**config.mk**
```make
export PLATFORM = ihp-sg13g2
export DESIGN_NAME = display_value_encoder
export DESIGN_NICKNAME = d
export VERILOG_FILES = /design/src/rtl/display_value_encoder.sv
export SDC_FILE = /design/constraint.sdc
export NUM_CORES = 1
export LEC_CHECK = 0
export ABC_CLOCK_PERIOD_IN_PS = 1700
export BUFFER_PORTS_ARGS = -buffer_cell sg13g2_buf_1
export CORE_UTILIZATION = 45
export DETAILED_ROUTE_END_ITERATION = 7
export GPL_ROUTABILITY_DRIVEN = 1
export PLACE_DENSITY = 0.69
export SYNTH_ARGS = -nofsm -noshare
export SYNTH_HDL_FRONTEND = slang
export SYNTH_SLANG_ARGS = --single-unit
export TNS_END_PERCENT = 50
```
**constraint.sdc**
```tcl
create_clock -name clk -period 1.7 [get_ports clk]
set_input_delay 0.085 -clock clk [delete_from_list [all_inputs] [get_ports clk]]
set_output_delay 0.085 -clock clk [all_outputs]
set_load 0.01 [all_outputs]
```
**src/rtl/display_value_encoder.sv**
```systemverilog
// display_value_encoder: turns a 24-bit value into six 4-bit digit codes
// for the seven-segment path. Decimal mode runs a 20-step double-dabble
// conversion; hex mode splits nibbles directly. A lamp-test level drives
// the segment AND-mask so that all segments light.
module display_value_encoder (
  input  logic        clk,
  input  logic        rst,
  input  logic        start,
  input  logic [23:0] value,
  input  logic        hex_mode,
  input  logic        lamp_test,
  output logic        busy,
  output logic        done,
  output logic        overflow,
  output logic [3:0]  BCD0,
  output logic [3:0]  BCD1,
  output logic [3:0]  BCD2,
  output logic [3:0]  BCD3,
  output logic [3:0]  BCD4,
  output logic [3:0]  BCD5,
  output logic [6:0]  turn_on
);

  typedef enum logic [1:0] {
    IDLE    = 2'd0,
    CONVERT = 2'd1,
    DONE    = 2'd2
  } state_t;

  localparam logic [23:0] DEC_MAX   = 24'd999999;
  localparam logic [4:0]  LAST_ITER = 5'd19;

  state_t      state_q, state_d;
  logic [19:0] bin_q, bin_d;
  logic [23:0] acc_q, acc_d;
  logic [4:0]  cnt_q, cnt_d;
  logic [23:0] dig_q, dig_d;
  logic        ovf_q, ovf_d;
  logic        busy_q, busy_d;
  logic        done_q, done_d;
  logic [6:0]  ton_q, ton_d;

  logic [23:0] acc_adj;
  logic [43:0] shifted;

  // Double-dabble step: add 3 to every nibble >= 5, then shift {acc, bin} left.
  always_comb begin
    acc_adj = '0;
    for (int unsigned i = 0; i < 6; i++) begin
      if (acc_q[4*i +: 4] >= 4'd5)
        acc_adj[4*i +: 4] = acc_q[4*i +: 4] + 4'd3;
      else
        acc_adj[4*i +: 4] = acc_q[4*i +: 4];
    end
    shifted = {acc_adj, bin_q} << 1;
  end

  // Next-state and next-output computation for the conversion sequencer.
  always_comb begin
    state_d = state_q;
    bin_d   = bin_q;
    acc_d   = acc_q;
    cnt_d   = cnt_q;
    dig_d   = dig_q;
    ovf_d   = ovf_q;
    ton_d   = lamp_test ? 7'h00 : 7'h7F;
    unique case (state_q)
      IDLE: begin
        if (start) begin
          if (hex_mode) begin
            dig_d   = value;
            ovf_d   = 1'b0;
            state_d = DONE;
          end else if (value > DEC_MAX) begin
            dig_d   = {6{4'hE}};
            ovf_d   = 1'b1;
            state_d = DONE;
          end else begin
            bin_d   = value[19:0];
            acc_d   = '0;
            cnt_d   = '0;
            state_d = CONVERT;
          end
        end
      end
      CONVERT: begin
        acc_d = shifted[43:20];
        bin_d = shifted[19:0];
        cnt_d = cnt_q + 5'd1;
        if (cnt_q == LAST_ITER) begin
          dig_d   = shifted[43:20];
          ovf_d   = 1'b0;
          state_d = DONE;
        end
      end
      DONE:    state_d = IDLE;
      default: state_d = IDLE;
    endcase
    // busy/done are registered from the next state so they align with it.
    busy_d = (state_d != IDLE);
    done_d = (state_d == DONE);
  end

  // State and output registers with asynchronous reset.
  always_ff @(posedge clk or posedge rst) begin
    if (rst) begin
      state_q <= IDLE;
      bin_q   <= '0;
      acc_q   <= '0;
      cnt_q   <= '0;
      dig_q   <= '0;
      ovf_q   <= 1'b0;
      busy_q  <= 1'b0;
      done_q  <= 1'b0;
      ton_q   <= 7'h7F;
    end else begin
      state_q <= state_d;
      bin_q   <= bin_d;
      acc_q   <= acc_d;
      cnt_q   <= cnt_d;
      dig_q   <= dig_d;
      ovf_q   <= ovf_d;
      busy_q  <= busy_d;
      done_q  <= done_d;
      ton_q   <= ton_d;
    end
  end

  assign busy     = busy_q;
  assign done     = done_q;
  assign overflow = ovf_q;
  assign turn_on  = ton_q;
  assign BCD0     = dig_q[3:0];
  assign BCD1     = dig_q[7:4];
  assign BCD2     = dig_q[11:8];
  assign BCD3     = dig_q[15:12];
  assign BCD4     = dig_q[19:16];
  assign BCD5     = dig_q[23:20];

endmodule

```
; ---- Yosys cells after proc, flatten, opt, wreduce, memory -nomap -nowiden
; Index checks and enable logic that the tools add are counted.
[totals]
word_cells = 70
regBits = 85
in_bits = 29
output_inout_bits = 34
[classes]
n_mux = 34
order_cmp = 7
eq_ne = 8
n_reduce_logical = 5
addsub = 7
[ops]
columns = cell, n
row1 = $mux 24, 7
row2 = $pmux 24 s2, 2
row3 = $mux 20, 3
row4 = $pmux 20 s2, 1
row5 = $ge 4x3->1 const B, 6
row6 = $gt 24x20->1 const B, 1
row7 = $add 4x2->4 const B, 5
row8 = $mux 4, 5
row9 = $mux 5, 3
row10 = $pmux 5 s2, 1
row11 = $mux 2, 4
row12 = $ne 2x2->1 const B, 4
row13 = $reduce_and 4->1, 2
row14 = $mux 7, 1
row15 = $add 5x1->5 const B, 1
row16 = $eq 5x5->1 const B, 1
row17 = $mux 1, 4
row18 = $pmux 2 s2, 1
row19 = $reduce_bool 2->1, 2
row20 = $add 3x2->3 const B, 1
row21 = $mux 3, 1
row22 = $ne 3x3->1 const B, 1
row23 = $eq 2x1->1 const B, 1
row24 = $eq 2x2->1 const B, 1
row25 = other kinds (2), 2

; ---- Logic depth before layout (Yosys ltp)
; Gate-level depths: netlist of the first run.
[depth]
ltp_word = 6
mapped_depth = 9
mapped_depth_nobuf = 5

; ---- Least setup slack after synthesis of the first run
; Ideal clock, no wire load.
[synth_timing]
kind = register to register
start = reg, netlist name done
end = reg dig_q[13]
t_required_ps = 1578
path_stages_with_launch = 8
path_buffers = 3
period_less_slack_ps = 1132
arrival_ps = 1010
setup_ps = 122
path_slack_ps = 568
path_cell_list = dfrbpq_1 -> nand2b_2 -> or2_1 -> buf_8 -> o21ai_1 -> buf_8 -> buf_16 -> mux2_1
[synth_rtl]
columns = item, line
row1 = to (signal assigned), 121  ; dig_q <= dig_d;
row2 = to (decl), 37  ; logic [23:0] dig_q, dig_d;

; ---- Worst setup path in the final report of the first run
[layout_timing]
start = in value[16]
end = reg dig_q[17]
[layout_via]
elab_chain_len = 3
[layout_rtl]
columns = item, line
row1 = from (decl), 9  ; input logic [23:0] value,
row2 = $gt 24x20->1, 74  ; end else if (value > DEC_MAX) begin
row3 = $ne 3x3->1 (no line), -
row4 = $reduce_and 4->1 (no line), -
; No other way between the ends.
; A chain may end at the register's enable or synchronous reset.

==> results of run 1 <==
==> state kept, by name, indices dropped and copies added, names as in the netlist <==
| register | flops |
|---|---|
| cnt_q | 5 |
| busy | 1 |
| bin_q | 20 |
| acc_q | 24 |
| turn_on | 1 |
| done | 1 |
| dig_q | 24 |
| state_q | 1 |
| overflow | 1 |
==> placed cells by master (no fill, tap or decap) <==
cell type,count
a21o_2,1
nor3_2,1
nor4_1,11
nor2b_1,6
nor4_2,1
xor2_1,1
a221oi_1,19
buf_2,5
nor2_1,55
o21ai_1,44
nor3_1,27
a21oi_2,2
nor2_2,1
and4_1,1
mux2_1,31
a21oi_1,22
a22oi_1,4
nand2b_1,5
xnor2_1,6
buf_1,106
nand2_1,23
buf_8,16
and2_1,7
buf_4,1
dfrbpq_1,78
a21o_1,11
or2_1,6
nand3_1,6
inv_1,46
nand2b_2,2
dlygate4sd3_1,13
==> timing repair <==
action	4_1_cts	5_1_grt
hold buffers	13	0
resized for setup	0	0
hold endpoints to repair	13	0
==> metrics by stage <==
stage,std cells,hold WS (ns)
final,558,0.02447
after detailed placement,526,0.1742
after global placement,526,0.1709
after floorplan,454,0.1172
after global routing,558,0.004852
after CTS,558,0.004732
==> layer usage <==
metal	GRT usage, %	up-vias	share of wire, %
Metal1	-	1819	-
Metal2	19.33	1562	53
Metal3	12.40	60	45
Metal4	0	0	1.9
Metal5	0	-	0
==> worst min path at each step <==
stage,to,slack [ns]
floorplan,turn_on[5],0.12
global placement,turn_on[5],0.17
detailed placement,turn_on[5],0.17
CTS,bin_q[3],0.005
global route,bin_q[19],0.005
finish,acc_q[1],0.02
==> final cells by class <==
| cell class | count | area, um^2 | area share [%] |
|---|---|---|---|
| clock inverter | 2 | 10.89 | 0.1273 |
| inverter | 44 | 239.5 | 2.801 |
| clock buffer | 17 | 391.9 | 4.583 |
| sequential | 78 | 3821 | 44.68 |
| timing repair buffer | 124 | 1027 | 12.01 |
| multi-input combinational | 293 | 3061 | 35.79 |
==> logic make-up after synthesis <==
family / share of synthesized area, %
buffers and inverters: 9.389
flip-flops: 50.31
AO/OA/AOI/OAI: 14.50
AND/OR/NAND/NOR: 17.06
XOR/XNOR: 1.338
multiplexers: 7.406
==> power by group through the flow <==
stage | Clock [mW] | Sequential (mW) | Combinational (mW)
after global placement | 0 | 3.52 | 1.12
after global routing | 1.28 | 3.58 | 1.32
final | 1.18 | 3.52 | 1.18
after CTS | 1.21 | 3.51 | 1.18
after detailed placement | 0 | 3.53 | 1.15
after floorplan | 0 | 3.43 | 0.964
==> worst max-delay path, stage by stage <==
cell	delay (ns)
dlygate4sd3_1	0.35
buf_1	0.09
and4_1	0.18
o21ai_1	0.09
a21o_2	0.17
o21ai_1	0.12
buf_1	0.22
buf_2	0.20
mux2_1	0.19
==> run metrics, run 1 <==
gpl congestion just under 0.5; routed length on Metal4 between 200 and 300 um; Req. time, crit path roughly 1.9 ns; MaxCap Viol Count 0; core area 16,170 um^2; sequential fraction of the synthesis area 50.31%; Yosys Warn Count 1; outcome finished with violations; most numerous cell in the Yosys netlist dfrbpq_1; failing checks max-fanout violations; total track usage 7.754%; Power per Cell Area a little under 700 nW/um^2; die area about 27,000 um^2; commonest cells in the netlist dfrbpq_1 (78), nor2_1 (55), inv_1 (44), o21ai_1 (44), mux2_1 (31); H-tree Lvls 4; Final Total Pwr a little under 6 mW; LEAKAGE between 500 and 600 nW; Crit. Startpoint value[16]; Post-synth top flop dfrbpq_1; slew of the pin with the lowest slew margin roughly 0.26 ns; initial antenna violation count 0; nets slightly below 600; Internal Power around 4.5 mW; vias in the first global route 3,609; max-fanout violation count 1; Pre-antenna DRT Iters 4; Yosys reg bits 78; crit path to dig_q[17]; synth unique cells 31; fill count ~900; first-pass GRT wire length 23,630 um; Routed Wire Length roughly 15,000 um; max_slew headroom between 80% and 90%; r2r endpoint dig_q[17]; combinational group share of total power between 20% and 30%; Die H around 160 um; average vias per placed instance just over 6; Setup crit end kind flop; # setup viols final 0; Site Rows 33; Layout Skew roughly 0.011 ns; R2R setup slack between 0.2 and 0.3 ns; crit path DAT between 1.5 and 2 ns; Synth Net Count slightly below 500; RSZ-0062 raised after global routing false; Reg clk slew, reported paths ~0.030 ns; CTS max path bufs 2; vias ~3,400; Critical Path Start Type input port; clock sinks 78; fin util 52.90%; IO Port Bufs 62; mapped cell area 7595 um^2; Die Width 164.9 um; Synth area leader dfrbpq_1; CTS root buf buf_4; HPWL after DPL 11,660 um; area share of the largest cell type after synthesis ~50%; dpl ws 0.2275 ns; Final ANT Viol Nets 0; share of total power in the clock network about a fifth; IO Count 63; Initial Util a little under half; maximum vdd drop 5.656 mV; hold crit path type input port to asynchronous set/reset pin; f_max between 600 and 700 MHz; CTS tree built; Iter 0 DRT Violations between 150 and 200; clock insertion delay at the later pin of the skew report approximately 0.34 ns; Final Hold Vio Count 0; number of remaining DRC errors 0; Area after DPL between 7000 and 8000 um^2; fin area 8551 um^2; switching pwr 1.412 mW; syn avg cell area 16.73 um^2; CP Class input port to flop; Slew Viols, Final 0; R2R Path Start cnt_q[0]; largest net degree at the start of global routing 17; top post-synthesis cells by area dfrbpq_1 (50%), mux2_1 (7.4%), nor2_1 (5.3%), o21ai_1 (5.3%), a221oi_1 (3.6%); CP Max Fanout 8; Metal2 WL just under 8000 um; Gate Count Post-Synth 454; setup TNS 0 ns; register share of total power 59.8%; Net Sw Frac between 20 and 25%; # diodes 0; post-layout minimum cycle time 1.491 ns; routed wire length per instance roughly 27 um; Remaining Overflow, GRT 0; worst r2r path cells 7; fin crit share 87.72%; Post-CTS Setup Repair Bufs 0; share of layout cells above drive strength 1 ~5.4%; area grow syn2layout 12.59%; # Taps 0; WL Metal3 slightly below 7000 um; Num CTS Buffers 17; Final WS setup between 0.2 and 0.25 ns
No activity file was read; power rests on OpenSTA's default activity.
==> run 2: changes to the inputs <==
ABC_AREA = 1   (was not set)
==> run metrics, run 2 <==
first-pass GRT wire length 24,670 um (+4.4%); Final Total Pwr 6.023 mW (+2.5%); dpl ws 0.3468 ns (+0.1193 ns); Crit-path slowest cell buf_1; # diodes 0 (unchanged); largest net degree at the start of global routing 17 (unchanged); Initial Util 46.23% (-0.75 points); Site Rows 34 (+3.0%); Iter 0 DRT Violations 208 (+11%); share of layout cells above drive strength 1 11.16% (+5.8 points); CTS root buf buf_4; die area 27,650 um^2 (+1.7%); post-layout minimum cycle time 1.353 ns (-0.1382 ns); mapped cell area 7757 um^2 (+2.1%); worst r2r path cells 7 (unchanged); failing checks max-fanout violations; number of remaining DRC errors 0 (unchanged); Synth area leader dfrbpq_1; switching pwr 1.450 mW (+2.7%); vias in the first global route 3,879 (+7.5%); synth unique cells 23 (-26%); Routed Wire Length 15,020 um (+1.1%); # setup viols final 0 (unchanged); setup TNS 0 ns (unchanged); nets 674 (+15%); sequence of cells on the critical path nand2_1, nor3_1, nand2_1, nand2_2, buf_1, nand2_2, nand2_2; Final WS setup 0.3470 ns (+0.1382 ns); max_slew headroom 90.43% (+0.79 points); initial antenna violation count 0 (unchanged); fill count 998 (+11%); Internal Power 4.573 mW (+2.4%); Top cell by count, worst path nand2_2; Pre-antenna DRT Iters 4 (unchanged); IO Count 63 (unchanged); Req. time, crit path 1.92 ns (about the same); Crit. Startpoint cnt_q[0]; Slew Viols, Final 0 (unchanged); LEAKAGE 544.9 nW (+3.9%); CTS max path bufs 2 (unchanged); IO Port Bufs 62 (unchanged); share of total power in the clock network 19.8% (-0.3 points); crit path to dig_q[7]; Die Width 166.3 um (+0.83%); R2R setup slack 0.35 ns (+0.09 ns); Final ANT Viol Nets 0 (unchanged); routed wire length per instance 23.28 um (-13%); R2R Path Start cnt_q[0]; combinational group share of total power 19.3% (-0.7 points); CP Class flop to flop; maximum vdd drop 11.94 mV (+110%); average vias per placed instance 5.833 (-5.4%); r2r endpoint dig_q[7]; Yosys reg bits 78 (unchanged); area share of the largest cell type after synthesis 49.26% (-1.0 points); total track usage 7.719% (-0.036 points); CP max stage delay 0.25 ns (-0.10 ns); Post-CTS Hold Fix Bufs 3 (-10); commonest non-fill, non-tap cell in the layout nand2_1; area occupied by multi-input gates 3291 um^2 (+7.5%); Setup crit end kind flop; fin util 52.02% (-0.87 points); Resized Gates After CTS 0 (unchanged); Gate Count Post-Synth 538 (+19%); MaxCap Viol Count 0 (unchanged); Num CTS Buffers 17 (unchanged); WP depth 7 (-2); Yosys Warn Count 1 (unchanged); CP Max Fanout 8 (unchanged); Critical Path Start Type flop; Remaining Overflow, GRT 0 (unchanged); Net Sw Frac 24.07% (+0.049 points); register share of total power 60.9% (+1.1 points); Final Hold Vio Count 0 (unchanged); sequential fraction of the synthesis area 49.26% (-1.0 points); Power per Cell Area 690.0 nW/um^2 (+0.41%); fin crit share 79.59% (-8.1 points); outcome finished with violations; Reg clk slew, reported paths 0.03 ns (about the same); top post-synthesis cells by area dfrbpq_1 (49%), nand2_1 (13%), nand3_1 (13%), nand2_2 (6.3%), o21ai_1 (3.9%); H-tree Lvls 4 (unchanged); most numerous cell in the Yosys netlist nand2_1; CTS tree built; vias 3,762 (+9.3%); area grow syn2layout 12.54% (about the same); Die H 166.3 um (+0.83%); max-fanout violation count 1 (unchanged); buffers and inverters on the worst path 1 (-3); f_max 739.1 MHz (+10%); hold crit path type input port to flop; slew of the pin with the lowest slew margin 0.2400 ns (-0.01989 ns); HPWL after DPL 11,800 um (+1.2%); Post-synth top flop dfrbpq_1; core area 16,780 um^2 (+3.8%); Synth Net Count 567 (+17%); Regs by FF count acc_q: 24 flops, dig_q: 24 flops, bin_q: 20 flops; # Taps 0 (unchanged); clock insertion delay at the later pin of the skew report 0.34 ns (about the same); commonest cells in the netlist nand2_1 (140), nand3_1 (108), dfrbpq_1 (78); clock sinks 78 (unchanged); Layout Skew 0.003394 ns (-0.007169 ns); Post-CTS Setup Repair Bufs 0 (unchanged); cell family with the largest share of critical-path delay simple AND/OR/NAND/NOR gates; RSZ-0062 raised after global routing false; syn avg cell area 14.42 um^2 (-14%); Register Area 3821 um^2 (unchanged); gpl congestion 0.4993 (+0.40%); most frequent cells in the layout nand2_1 (140), buf_1 (119), nand3_1 (108); crit path DAT 1.57 ns (-0.14 ns)
run 2: changes by cell type in the layout (fill, tap and decap cells not counted), sizes merged, moves of 10 or more:
cell         before  now
a21oi            24   13
nand2            23  185
nor2             56   15
nor4             12    1
nand3             6  108
a221oi           19    0
nor3             28    1
dlygate4sd3      13    3
buf             128  138
mux2             31    0
o21ai            44   33
run 2: logic make-up (layout without fill, tap and decap cells):
kind of cell,Yosys count,in the layout,synth area share (%)
buf+inv,84,191,8.304
simple gates,324,324,36.07
flops,78,78,49.26
compound gates,52,52,6.363
run 2: metal layers:
layer / global-route usage, % / wire (um)
Metal4: 0.1637 / 409
Metal2: 20.13 / 8169
Metal3: 11.60 / 6437
Metal5: 0 / 0
run 2: cell type report:
class                   instances  area share, %
inverters                      48          3.076
clock buffers                  17          4.490
flip-flops and latches         78          43.77
clock inverters                 2         0.1247
repair buffers                124          10.83
multi-input cells             376          37.71
run 2: through the flow:
step	area [um^2]	hold slack, ns	cells
6_report	8729	0.01715	645
5_1_grt	8729	0.01309	645
4_1_cts	8729	0.006411	645
3_5_place_dp	8277	0.1714	623
3_3_place_gp	8277	0.1714	623
2_1_floorplan	7757	0.1172	538
run 2: tightest hold or removal path: cells and delay by family:
family	cells	cell delay, ns
AND/OR/NAND/NOR	3	0.13
AO/OA/AOI/OAI	1	0.05
buffers and inverters	1	0.05
run 2: worst min path at each step:
stage | startpoint | end | slack, ns | cells past startpoint
finish | value[5] | bin_q[5] | 0.02 | 5
floorplan | lamp_test | turn_on[5] | 0.12 | 0
CTS | value[5] | bin_q[5] | 0.006 | 5
global route | value[23] | state_q[0] | 0.01 | 4
detailed placement | lamp_test | turn_on[5] | 0.17 | 1
global placement | lamp_test | turn_on[5] | 0.17 | 1
run 2: power by group through the flow:
stage / Sequential, mW / Clock [mW] / Combinational [mW]
after floorplan: 3.63 / 0 / 0.872
after global routing: 3.73 / 1.29 / 1.34
after global placement: 3.67 / 0 / 1.10
after CTS: 3.66 / 1.22 / 1.17
final: 3.67 / 1.19 / 1.16
after detailed placement: 3.69 / 0 / 1.16
